[config.mk]
export PLATFORM = ihp-sg13g2
export DESIGN_NAME = mc_ctrl_fsm
export DESIGN_NICKNAME = d
export VERILOG_FILES = /design/src/rtl/mc_ctrl_pkg.sv /design/src/rtl/mc_ctrl_fsm_alu_dec.sv /design/src/rtl/mc_ctrl_fsm.sv
export SDC_FILE = /design/constraint.sdc
export NUM_CORES = 1
export LEC_CHECK = 0
export ABC_AREA = 0
export BUFFER_PORTS_ARGS = -buffer_cell sg13g2_buf_2
export CELL_PAD_IN_SITES_DETAIL_PLACEMENT = 0
export CELL_PAD_IN_SITES_GLOBAL_PLACEMENT = 2
export CORE_ASPECT_RATIO = 0.6
export CORE_MARGIN = 20
export CORE_UTILIZATION = 30
export DETAILED_ROUTE_END_ITERATION = 8
export MAX_ROUTING_LAYER = Metal4
export PLACE_DENSITY_LB_ADDON = 0.2
export REMOVE_ABC_BUFFERS = 1
export SLEW_MARGIN = 25
export SYNTH_ARGS = -nofsm -noshare
export SYNTH_HDL_FRONTEND = slang
export SYNTH_SLANG_ARGS = --single-unit
export TNS_END_PERCENT = 10
[constraint.sdc]
create_clock -name clk -period 1.9 [get_ports clk]
set_clock_uncertainty 0.2 [all_clocks]
set_input_delay 0.285 -clock clk [delete_from_list [all_inputs] [get_ports clk]]
set_output_delay 0.285 -clock clk [all_outputs]
set_load 0.03 [all_outputs]
[src/rtl/mc_ctrl_pkg.sv]
// Shared encodings for the multi-cycle MIPS control FSM: state codes, opcode/funct
// values, datapath select codes and the control-bundle struct.
package mc_ctrl_pkg;

  localparam logic [3:0] S_IF     = 4'd0;
  localparam logic [3:0] S_ID     = 4'd1;
  localparam logic [3:0] S_EX_R   = 4'd2;
  localparam logic [3:0] S_WB_R   = 4'd3;
  localparam logic [3:0] S_EX_I   = 4'd4;
  localparam logic [3:0] S_WB_I   = 4'd5;
  localparam logic [3:0] S_ADDR   = 4'd6;
  localparam logic [3:0] S_MEM_RD = 4'd7;
  localparam logic [3:0] S_MEM_WR = 4'd8;
  localparam logic [3:0] S_WB_LW  = 4'd9;
  localparam logic [3:0] S_BEQ    = 4'd10;
  localparam logic [3:0] S_J      = 4'd11;

  localparam logic [5:0] OP_RTYPE = 6'b000000;
  localparam logic [5:0] OP_ADDI  = 6'b001000;
  localparam logic [5:0] OP_ANDI  = 6'b001100;
  localparam logic [5:0] OP_ORI   = 6'b001101;
  localparam logic [5:0] OP_LW    = 6'b100011;
  localparam logic [5:0] OP_SW    = 6'b101011;
  localparam logic [5:0] OP_BEQ   = 6'b000100;
  localparam logic [5:0] OP_J     = 6'b000010;

  localparam logic [5:0] FN_ADD = 6'b100000;
  localparam logic [5:0] FN_SUB = 6'b100010;
  localparam logic [5:0] FN_AND = 6'b100100;
  localparam logic [5:0] FN_OR  = 6'b100101;
  localparam logic [5:0] FN_SLT = 6'b101010;

  localparam logic [2:0] ALU_AND = 3'b000;
  localparam logic [2:0] ALU_OR  = 3'b001;
  localparam logic [2:0] ALU_ADD = 3'b010;
  localparam logic [2:0] ALU_SUB = 3'b110;
  localparam logic [2:0] ALU_SLT = 3'b111;

  localparam logic [1:0] SRCB_REG  = 2'b00;
  localparam logic [1:0] SRCB_FOUR = 2'b01;
  localparam logic [1:0] SRCB_IMM  = 2'b10;
  localparam logic [1:0] SRCB_BR   = 2'b11;

  localparam logic [1:0] PCSRC_ALU = 2'b00;
  localparam logic [1:0] PCSRC_OUT = 2'b01;
  localparam logic [1:0] PCSRC_JMP = 2'b10;

  typedef struct packed {
    logic       pc_wr;
    logic       ir_wr;
    logic       iord;
    logic       mem_rd;
    logic       mem_wr;
    logic       reg_wr;
    logic       reg_dst;
    logic       mem_to_reg;
    logic       ext_zero;
    logic       alu_src_a;
    logic [1:0] alu_src_b;
    logic [2:0] alu_ctrl;
    logic [1:0] pc_src;
    logic       illegal;
  } ctrl_t;

endpackage

[src/rtl/mc_ctrl_fsm_alu_dec.sv]
// Combinational op/funct decoder: ALU operation for the execute states and a flag
// telling whether the instruction is one the FSM supports.
module mc_alu_dec
  import mc_ctrl_pkg::*;
(
  input  logic [5:0] op_i,
  input  logic [5:0] funct_i,
  output logic [2:0] alu_ctrl_o,
  output logic       legal_o
);

  always_comb begin
    alu_ctrl_o = ALU_ADD;
    legal_o    = 1'b1;
    case (op_i)
      OP_RTYPE: begin
        case (funct_i)
          FN_ADD:  alu_ctrl_o = ALU_ADD;
          FN_SUB:  alu_ctrl_o = ALU_SUB;
          FN_AND:  alu_ctrl_o = ALU_AND;
          FN_OR:   alu_ctrl_o = ALU_OR;
          FN_SLT:  alu_ctrl_o = ALU_SLT;
          default: legal_o    = 1'b0;
        endcase
      end
      OP_ANDI:                                  alu_ctrl_o = ALU_AND;
      OP_ORI:                                   alu_ctrl_o = ALU_OR;
      OP_ADDI, OP_LW, OP_SW, OP_BEQ, OP_J:      alu_ctrl_o = ALU_ADD;
      default:                                  legal_o    = 1'b0;
    endcase
  end

endmodule

[src/rtl/mc_ctrl_fsm.sv]
// Multi-cycle MIPS control FSM: sequences PC/IR/ALU/regfile/memory per instruction
// and counts retired instructions.
module mc_ctrl_fsm
  import mc_ctrl_pkg::*;
#(
  parameter int USE_MEM_READY = 1,
  parameter int RET_CNT_W     = 32
) (
  input  logic                 clk,
  input  logic                 rst,
  input  logic [5:0]           op,
  input  logic [5:0]           funct,
  input  logic                 zero,
  input  logic                 mem_ready,
  output logic                 pc_wr,
  output logic                 ir_wr,
  output logic                 iord,
  output logic                 mem_rd,
  output logic                 mem_wr,
  output logic                 reg_wr,
  output logic                 reg_dst,
  output logic                 mem_to_reg,
  output logic                 ext_zero,
  output logic                 alu_src_a,
  output logic [1:0]           alu_src_b,
  output logic [2:0]           alu_ctrl,
  output logic [1:0]           pc_src,
  output logic                 illegal,
  output logic [3:0]           state_o,
  output logic [RET_CNT_W-1:0] ret_cnt
);

  logic [3:0]           state_q, state_d;
  logic [RET_CNT_W-1:0] ret_cnt_q, ret_cnt_d;
  logic                 ready_s;
  logic                 retire_s;
  logic [2:0]           dec_alu_s;
  logic                 dec_legal_s;
  ctrl_t                ctrl_s;
  ctrl_t                out_s;

  assign ready_s = (USE_MEM_READY != 0) ? mem_ready : 1'b1;

  mc_alu_dec u_alu_dec (
    .op_i       (op),
    .funct_i    (funct),
    .alu_ctrl_o (dec_alu_s),
    .legal_o    (dec_legal_s)
  );

  always_comb begin
    state_d  = S_IF;
    retire_s = 1'b0;
    ctrl_s   = '0;
    case (state_q)
      S_IF: begin
        ctrl_s.mem_rd    = 1'b1;
        ctrl_s.alu_src_b = SRCB_FOUR;
        ctrl_s.alu_ctrl  = ALU_ADD;
        ctrl_s.pc_wr     = ready_s;
        ctrl_s.ir_wr     = ready_s;
        state_d          = ready_s ? S_ID : S_IF;
      end
      S_ID: begin
        ctrl_s.alu_src_b = SRCB_BR;
        ctrl_s.alu_ctrl  = ALU_ADD;
        ctrl_s.illegal   = ~dec_legal_s;
        if (dec_legal_s) begin
          case (op)
            OP_RTYPE:                  state_d = S_EX_R;
            OP_ADDI, OP_ANDI, OP_ORI:  state_d = S_EX_I;
            OP_LW, OP_SW:              state_d = S_ADDR;
            OP_BEQ:                    state_d = S_BEQ;
            OP_J:                      state_d = S_J;
            default:                   state_d = S_IF;
          endcase
        end else begin
          state_d = S_IF;
        end
      end
      S_EX_R: begin
        ctrl_s.alu_src_a = 1'b1;
        ctrl_s.alu_src_b = SRCB_REG;
        ctrl_s.alu_ctrl  = dec_alu_s;
        state_d          = S_WB_R;
      end
      S_WB_R: begin
        ctrl_s.reg_wr  = 1'b1;
        ctrl_s.reg_dst = 1'b1;
        retire_s       = 1'b1;
      end
      S_EX_I: begin
        ctrl_s.alu_src_a = 1'b1;
        ctrl_s.alu_src_b = SRCB_IMM;
        ctrl_s.alu_ctrl  = dec_alu_s;
        ctrl_s.ext_zero  = (op != OP_ADDI);
        state_d          = S_WB_I;
      end
      S_WB_I: begin
        ctrl_s.reg_wr = 1'b1;
        retire_s      = 1'b1;
      end
      S_ADDR: begin
        ctrl_s.alu_src_a = 1'b1;
        ctrl_s.alu_src_b = SRCB_IMM;
        ctrl_s.alu_ctrl  = ALU_ADD;
        state_d          = (op == OP_LW) ? S_MEM_RD : S_MEM_WR;
      end
      S_MEM_RD: begin
        ctrl_s.iord   = 1'b1;
        ctrl_s.mem_rd = 1'b1;
        state_d       = ready_s ? S_WB_LW : S_MEM_RD;
      end
      S_MEM_WR: begin
        ctrl_s.iord   = 1'b1;
        ctrl_s.mem_wr = 1'b1;
        retire_s      = ready_s;
        state_d       = ready_s ? S_IF : S_MEM_WR;
      end
      S_WB_LW: begin
        ctrl_s.reg_wr     = 1'b1;
        ctrl_s.mem_to_reg = 1'b1;
        retire_s          = 1'b1;
      end
      S_BEQ: begin
        ctrl_s.alu_src_a = 1'b1;
        ctrl_s.alu_src_b = SRCB_REG;
        ctrl_s.alu_ctrl  = ALU_SUB;
        ctrl_s.pc_src    = PCSRC_OUT;
        ctrl_s.pc_wr     = zero;
        retire_s         = 1'b1;
      end
      S_J: begin
        ctrl_s.pc_wr  = 1'b1;
        ctrl_s.pc_src = PCSRC_JMP;
        retire_s      = 1'b1;
      end
      default: begin
        state_d = S_IF;
      end
    endcase
    ret_cnt_d = retire_s ? (ret_cnt_q + RET_CNT_W'(1)) : ret_cnt_q;
  end

  always_ff @(posedge clk or posedge rst) begin
    if (rst) begin
      state_q   <= S_IF;
      ret_cnt_q <= '0;
    end else begin
      state_q   <= state_d;
      ret_cnt_q <= ret_cnt_d;
    end
  end

  // Reset masks every strobe combinationally so an in-flight access cannot complete.
  assign out_s      = rst ? '0 : ctrl_s;
  assign pc_wr      = out_s.pc_wr;
  assign ir_wr      = out_s.ir_wr;
  assign iord       = out_s.iord;
  assign mem_rd     = out_s.mem_rd;
  assign mem_wr     = out_s.mem_wr;
  assign reg_wr     = out_s.reg_wr;
  assign reg_dst    = out_s.reg_dst;
  assign mem_to_reg = out_s.mem_to_reg;
  assign ext_zero   = out_s.ext_zero;
  assign alu_src_a  = out_s.alu_src_a;
  assign alu_src_b  = out_s.alu_src_b;
  assign alu_ctrl   = out_s.alu_ctrl;
  assign pc_src     = out_s.pc_src;
  assign illegal    = out_s.illegal;
  assign state_o    = state_q;
  assign ret_cnt    = ret_cnt_q;

endmodule
# Yosys cells after proc, flatten, opt, wreduce, memory -nomap -nowiden
# Cells that the tools add are included.
[totals]
regBits = 36
input_bits = 16
out_inout_bits = 54
wordCells = 65
[classes]
addsub = 1
n_eq_ne = 24
muxes = 26
bitwise_logic = 1
reduce_logical = 11
[ops]
columns = ["op", "count"]
rows = [
  ["6-bit equality test (second input constant)", 7],
  ["32-bit by 1-bit adder with 32-bit output (second input constant)", 1],
  ["5-bit one-hot mux with 6 select lines", 1],
  ["4-bit one-hot mux with 7 select lines", 1],
  ["4-bit one-hot mux with 5 select lines", 1],
  ["6-bit by 4-bit equality test with 1-bit output (second input constant)", 3],
  ["18-bit 2-to-1 mux", 1],
  ["4-bit by 3-bit equality test with 1-bit output (second input constant)", 4],
  ["4-bit equality test (second input constant)", 4],
  ["4-bit 2-to-1 mux", 4],
  ["1-bit 2-to-1 mux", 12],
  ["3-bit one-hot mux with 4 select lines", 1],
  ["5-bit OR reduction", 2],
  ["3-bit one-hot mux with 3 select lines", 1],
  ["4-bit by 2-bit equality test with 1-bit output (second input constant)", 2],
  ["7-bit OR reduction", 1],
  ["6-bit by 2-bit equality test with 1-bit output (second input constant)", 1],
  ["6-bit by 3-bit equality test with 1-bit output (second input constant)", 1],
  ["6-bit logical NOT", 1],
  ["6-bit by 4-bit != test with 1-bit output (second input constant)", 1],
  ["2-bit OR reduction", 3],
  ["3-bit OR reduction", 2],
  ["4-bit by 1-bit equality test with 1-bit output (second input constant)", 1],
  ["4-bit logical NOT", 1],
  ["5 further kinds", 6],
]

# Longest topological paths before layout
# Gate-level depths: netlist of the first run.
[depth]
depth_word = 7
ltp_mapped = 8
mapped_depth_nobuf = 5

# Modules after synthesis
# Synthesis of the first run repeated with hierarchy kept, for this count alone.
[hier_totals]
cells_unflattened = 250
hier_area_um2 = 4047.7
[by_module_without_submodules]
columns = ["mod", "instances", "cells_per_inst", "area_per_inst_um2", "seq_area_each_um2"]
rows = [
  ["mc_ctrl_fsm", 1, 220, 3759.2, 1763.6],
  ["mc_alu_dec", 1, 30, 288.5, 0.0],
]

# Worst setup path before layout of the first run
# Ideal clock, no wire load.
[synth_timing]
path_kind = "input to output"
start = "in rst"
end = "out alu_ctrl[2]"
arrival_ns = 1.784
required_ns = 1.415
setup_slack_ns = -0.369
stages = 5
path_buffers = 1
cell_sequence = "buf_1 inv_1 nand2_1 nor2b_1 a21o_1"
[synth_via]
elab_chain_len = 1
[synth_lines]
columns = ["element", "line_no", "text"]
rows = [
  ["from (decl)", "mc_ctrl_fsm.sv:10", "input logic rst,"],
  ["18-bit 2-to-1 mux", "mc_ctrl_fsm.sv:156", "assign out_s = rst ? '0 : ctrl_s;"],
  ["to (decl)", "mc_ctrl_fsm.sv:26", "output logic [2:0] alu_ctrl,"],
]
# Every way passes these cells.

# Final worst setup path of the first run
[layout_timing]
start = "reg state_q[0], in the netlist state_o[0]"
end = "out alu_ctrl[1]"
[layout_via]
elab_chain_len = 3
word_cells_on_any_way = 8
cone_classes = "eq/ne (5); mux (2); reduce/logical (1)"
[layout_lines]
columns = ["element", "line_no", "text"]
rows = [
  ["from (decl)", "mc_ctrl_fsm.sv:33", "logic [3:0] state_q, state_d;"],
  ["from (signal assigned)", "mc_ctrl_fsm.sv:150", "state_q <= state_d;"],
  ["4-bit equality test, or another cell as far along", "mc_ctrl_fsm.sv:55", "case (state_q)"],
  ["5-bit one-hot mux with 6 select lines *", "mc_ctrl_fsm.sv:55", ""],
  ["18-bit 2-to-1 mux *", "mc_ctrl_fsm.sv:156", ""],
]
# Mark *: on every way between the ends. The rest lies on a longest branch, timed or not.

==> results of run 1 <==
cell usage after synthesis (all sizes together):
master / n
and3: 5
nand2: 15
nand4: 8
inv: 13
a21oi: 10
xnor2: 20
or4: 3
buf: 12
or3: 1
a221oi: 4
nor2b: 6
a21o: 4
nand2b: 6
o21ai: 7
nand3: 15
nor4: 11
nor3: 18
dfrbpq: 36
nor2: 20
nand3b: 2
and2: 8
or2: 7
xor2: 14
and4: 1
a22oi: 5
power groups by stage:
stage	Sequential, mW	Combinational, mW	Clock (mW)
after floorplan	1.21	0.181	0
after global placement	1.14	0.426	0
after detailed placement	1.14	0.420	0
after CTS	1.14	0.421	0.576
after global routing	1.14	0.461	0.605
final	1.14	0.418	0.563
cells by family after synthesis:
kind of cell,after synthesis,share of synthesized area
AND/OR/NAND/NOR,126,0.303
flip-flops,36,0.440
buffers and inverters,25,0.0544
AO/OA/AOI/OAI,30,0.0792
XOR/XNOR,34,0.123
layer usage:
metal,vias to the layer above,global-route usage
Metal1,1081,-
Metal2,915,0.107
Metal3,8,0.0943
Metal4,0,0
Metal5,-,-
worst max-delay path by stage:
stage / startpoint / cells after the start / end / slack (ns)
after floorplan: state_o[1] / 5 / ret_cnt[21] / -0.37
after global placement: op[5] / 7 / alu_ctrl[1] / 0.18
after detailed placement: op[5] / 7 / alu_ctrl[1] / 0.18
after CTS: state_o[2] / 6 / ext_zero / 0.07
after global routing: state_o[3] / 6 / ret_cnt[21] / 0.008
final: state_o[0] / 8 / alu_ctrl[1] / 0.14
critical path: cells and delay by family (launching register included):
family,cells,cell delay [ns]
simple gates,3,0.27
compound gates,2,0.17
buf+inv,3,0.42
flops,1,0.23
through the flow:
stage	TNS, ns	worst slack (ns)	area, um2
2_1_floorplan	-5.29	-0.367	3860
3_3_place_gp	0	0.185	4650
3_5_place_dp	0	0.176	4650
4_1_cts	0	0.0701	4880
5_1_grt	0	0.00790	4890
6_report	0	0.138	4890
state kept, by name, summed over array words and instances (netlist names):
signal and count:
state_o 4, ret_cnt 32
final cells by class:
type | count | area (um2) | share of cell area
sequential | 36 | 1760 | 0.361
clock inverter | 4 | 21.8 | 0.00445
inverter | 13 | 70.8 | 0.0145
multi-input combinational | 190 | 2030 | 0.415
timing repair buffer | 91 | 793 | 0.162
clock buffer | 9 | 212 | 0.0434
==> impl_metrics.py, run 1 <==
metrics = {
    "status": {
        "outcome": "complete, no violations",
    },
    "die": {
        "rows": 22,
        "io-pin-count": 70,
        "die-area_um2": 24500,
        "n_tap_cell": 0,
        "core_um2": 12400,
        "die_x_um": 189,
        "initial_utilization": 0.324,
        "dieHeight_um": 129,
    },
    "place": {
        "place_inst": 330,
        "port_buffers": 69,
        "globalplace.congestion": 0.624,
        "dp_hpwl_um": 7320,
    },
    "pwr": {
        "power.total_mw": 2.12,
        "p_sw_uw": 524,
        "clkPwrFrac": 0.266,
        "leakagePower_nw": 483,
        "p_sw_frac": 0.247,
        "power.internal_mw": 1.59,
        "pwr-share-comb": 0.197,
        "seqPwrFrac": 0.537,
        "peakVddDrop_mv": 4.32,
        "p_per_area_nw_per_um2": 433,
    },
    "timing": {
        "fin_crit_sh": 0.927,
        "hold_viol_final": 0,
        "relSlewSlack": 0.890,
        "rsz0062_at_grt": "false",
        "worst_pin_slew_ns": 0.276,
        "finalCriticalPeriod_ns": 1.76,
        "finalMaxSlewViolations": 0,
        "setup_viol": 0,
        "drv_fanout": 0,
        "fmax_mhz": 568,
        "hold_slack_ns": 0.0786,
    },
    "global_routing": {
        "grt_pass1_vias": 2133,
        "grt_start_max_net_pins": 9,
        "antenna_found_initial": 0,
        "grt_pass1_wl_um": 13800,
        "grt_overflow_total": 0,
        "gr-usage-all-layers": 0.0703,
    },
    "hold_path": {
        "whs_path_depth": 1,
        "worstHoldStart": "ret_cnt[31]",
        "hold_end": "ret_cnt[31]",
        "hp-class": "reg -> reg",
    },
    "clocking": {
        "htreeDepth": 3,
        "cts_sinks": 36,
        "clock_path_buffers": 2,
        "clk_pin_slew_ns": 0.03,
        "cts.repair.resized": 0,
        "postCtsSetupBuffers": 0,
        "root_buffer": "buf_8",
        "cts-buffers-inserted": 9,
        "ctsHoldBuffers": 0,
        "cts_tree": "done",
        "clock_latency_ns": 0.17,
    },
    "setup_path": {
        "worstPathRequired_ns": 1.41,
        "critPathMaxStageDelay_ns": 0.23,
        "cp_cell_sequence": "buf_1, buf_2, nor2b_1, nand2_1, a21oi_1, a221oi_1, nor2_1, buf_2",
        "critical_path.max_fanout": 8,
        "path_common_cell": "buf_2",
        "r2r_setup_slack_ns": 0.18,
        "rr_startpoint": "state_o[3]",
        "r2r_cells": 6,
        "cp-start-kind": "flop",
        "crit_slowest_cell": "dfrbpq_1",
        "r2r-end": "ret_cnt[21]",
        "path_class": "reg -> out",
        "crit_path_end_kind": "primary output",
        "critical_path_arrival_ns": 1.28,
    },
    "detailed_routing": {
        "antenna_left": 0,
        "viasPerCell": 5.84,
        "metal2Wirelength_um": 4320,
        "remaining_drc_errors": 0,
        "wire_per_inst_um": 26.3,
        "drt_iter0_markers": 82,
        "vias": 2004,
        "wl_um": 9010,
        "first_pass_iters": 4,
        "wl_metal4_um": 34,
        "top_layer": "Metal4",
        "wl_metal3_um": 4650,
    },
    "finish": {
        "drive_gt1_frac": 0.259,
        "final_cell_mix": "buf_2 (73), dfrbpq_1 (36), xnor2_1 (20)",
        "final_common_cell": "buf_2",
        "final_cells": 343,
        "antenna_cells": 0,
        "syn2layout_area_growth_pct": 22.1,
        "utilization": 0.395,
        "nets": 357,
        "nFillCells": 826,
    },
    "logic_synthesis": {
        "yosys.area.top_type": "dfrbpq_1",
        "postSynthCellCount": 251,
        "avgSynthCellArea_um2": 16.0,
        "synth_area_leaders": "dfrbpq_1 (44%), xnor2_1 (7.3%), xor2_1 (5.1%)",
        "ys_types": 30,
        "syn_area_um2": 4000,
        "ys_seq_area_frac": 0.440,
        "ys_ff_latch": 36,
        "yosys_warnings": 1,
        "synth_top_cell_area_share": 0.440,
    },
    "run": {
        "max-cap-violations": 0,
    },
}
No activity file was read; power rests on OpenSTA's default activity.
==> inputs of run 2 (changes only) <==
==> constraint.sdc (replaced) <==
create_clock -name clk -period 1.9 [get_ports clk]
set_clock_uncertainty 0.2 [all_clocks]
set_input_delay 0.095 -clock clk [delete_from_list [all_inputs] [get_ports clk]]
set_output_delay 0.095 -clock clk [all_outputs]
set_load 0.03 [all_outputs]
==> impl_metrics.py, run 2 (synthesized netlist as in run 1, its figures left out) <==
metrics = {
    "finish": {
        "final_cell_mix": "buf_2 (71), dfrbpq_1 (36), nor2_1 (20), xnor2_1 (20), buf_1 (19)",
        "final_cells": 342,
        "nFillCells": 811,
        "antenna_cells": 0,
        "final_common_cell": "buf_2",
        "drive_gt1_frac": 0.251,
        "largest_register_ffs": 32,
        "syn2layout_area_growth_pct": 21.7,
        "nets": 356,
    },
    "clocking": {
        "ctsHoldBuffers": 0,
        "clock_path_buffers": 2,
        "clk_pin_slew_ns": 0.03,
        "cts.repair.resized": 0,
        "htreeDepth": 3,
        "postCtsSetupBuffers": 0,
        "root_buffer": "buf_8",
        "cts_sinks": 36,
        "clock_latency_ns": 0.17,
        "cts_tree": "done",
        "cts-buffers-inserted": 9,
    },
    "global_routing": {
        "grt_pass1_vias": 2158,
        "grt_start_max_net_pins": 9,
        "antenna_found_initial": 0,
        "grt_pass1_wl_um": 13700,
        "grt_overflow_total": 0,
        "gr-usage-all-layers": 0.0702,
    },
    "place": {
        "globalplace.congestion": 0.625,
        "dp_hpwl_um": 7300,
        "place_inst": 329,
        "port_buffers": 69,
    },
    "setup_path": {
        "critical_path.max_fanout": 8,
        "worst-path-stages": 7,
        "cp-start-kind": "flop",
        "worstPathRequired_ns": 1.75,
        "path_class": "reg -> reg",
        "path_common_cell": "buf_2",
        "crit_path_end_kind": "flop",
        "crit_buf_inv": 2,
        "critical_path_arrival_ns": 1.50,
        "r2r_cells": 7,
        "cp_cell_sequence": "or2_1, a221oi_1, nand4_1, buf_2, buf_2, nor4_1, xor2_1",
        "crit_slowest_cell": "dfrbpq_1",
        "critPathMaxStageDelay_ns": 0.22,
        "crit_family": "simple AND/OR/NAND/NOR gates",
    },
    "timing": {
        "drv_fanout": 0,
        "relSlewSlack": 0.887,
        "rsz0062_at_grt": "false",
        "fin_crit_sh": 0.869,
        "fmax_mhz": 606,
        "setup_viol": 0,
        "worst_pin_slew_ns": 0.284,
        "finalMaxSlewViolations": 0,
        "hold_viol_final": 0,
        "finalCriticalPeriod_ns": 1.65,
    },
    "detailed_routing": {
        "wl_um": 8910,
        "remaining_drc_errors": 0,
        "antenna_left": 0,
        "wire_per_inst_um": 26.0,
        "viasPerCell": 5.75,
        "drt_iter0_markers": 65,
        "first_pass_iters": 4,
        "vias": 1965,
    },
    "status": {
        "outcome": "complete, no violations",
    },
    "pwr": {
        "power.total_mw": 2.10,
        "peakVddDrop_mv": 4.78,
        "leakagePower_nw": 487,
        "p_per_area_nw_per_um2": 431,
    },
    "die": {
        "rows": 22,
        "die-area_um2": 24500,
        "dieHeight_um": 129,
        "initial_utilization": 0.324,
        "io-pin-count": 70,
        "core_um2": 12400,
        "die_x_um": 189,
        "n_tap_cell": 0,
    },
    "run": {
        "max-cap-violations": 0,
    },
    "hold_path": {
        "hp-class": "in -> reg",
        "whs_path_depth": 3,
    },
}
run 2: worst min-delay path: stages:
cell,delay (ns)
buf_2,0.09
o21ai_1,0.10
a221oi_1,0.06
run 2: final cells by class:
cell class / instances / area, um2 / area share
clock buffer: 9 / 212 / 0.0436
inverter: 13 / 70.8 / 0.0145
timing repair buffer: 90 / 782 / 0.160
sequential: 36 / 1760 / 0.362
clock inverter: 4 / 21.8 / 0.00447
multi-input combinational: 190 / 2020 / 0.415
run 2: path summary, 6_finish.rpt:
check / startpoint / to / slack, ns
max in group asynchronous: rst / ret_cnt[13] / 0.80
min in group asynchronous: rst / ret_cnt[19] / 0.17
worst min-delay path: mem_ready / state_o[0] / 0.02
worst max-delay path: state_o[3] / ret_cnt[24] / 0.25
worst min register to register: ret_cnt[31] / ret_cnt[31] / 0.07
worst max register to register: state_o[3] / ret_cnt[24] / 0.25
run 2: through the flow:
step | util | area [um2] | setup WS, ns | hold slack (ns) | TNS [ns]
finish | 0.394 | 4870 | 0.250 | 0.0204 | 0
global route | 0.394 | 4870 | 0.0842 | 0.0153 | 0
CTS | 0.394 | 4870 | 0.246 | 0.00973 | 0
detailed placement | 0.375 | 4640 | 0.251 | 0.0711 | 0
global placement | 0.375 | 4640 | 0.280 | 0.0740 | 0
floorplan | - | 3860 | -0.367 | 0.0466 | -5.04
run 2: routing by layer:
| layer | vias to the layer above | global-route usage | wire length [um] |
|---|---|---|---|
| Metal2 | 888 | 0.102 | 4170 |
| Metal1 | 1077 | - | - |
| Metal4 | 0 | 0 | 0 |
| Metal5 | - | - | 0 |
| Metal3 | 0 | 0.0983 | 4740 |
run 2: power by group:
group          internal [mW]  switching [mW]
sequential              1.09          0.0452
clock                  0.353           0.207
combinational          0.143           0.259
total                   1.59           0.512
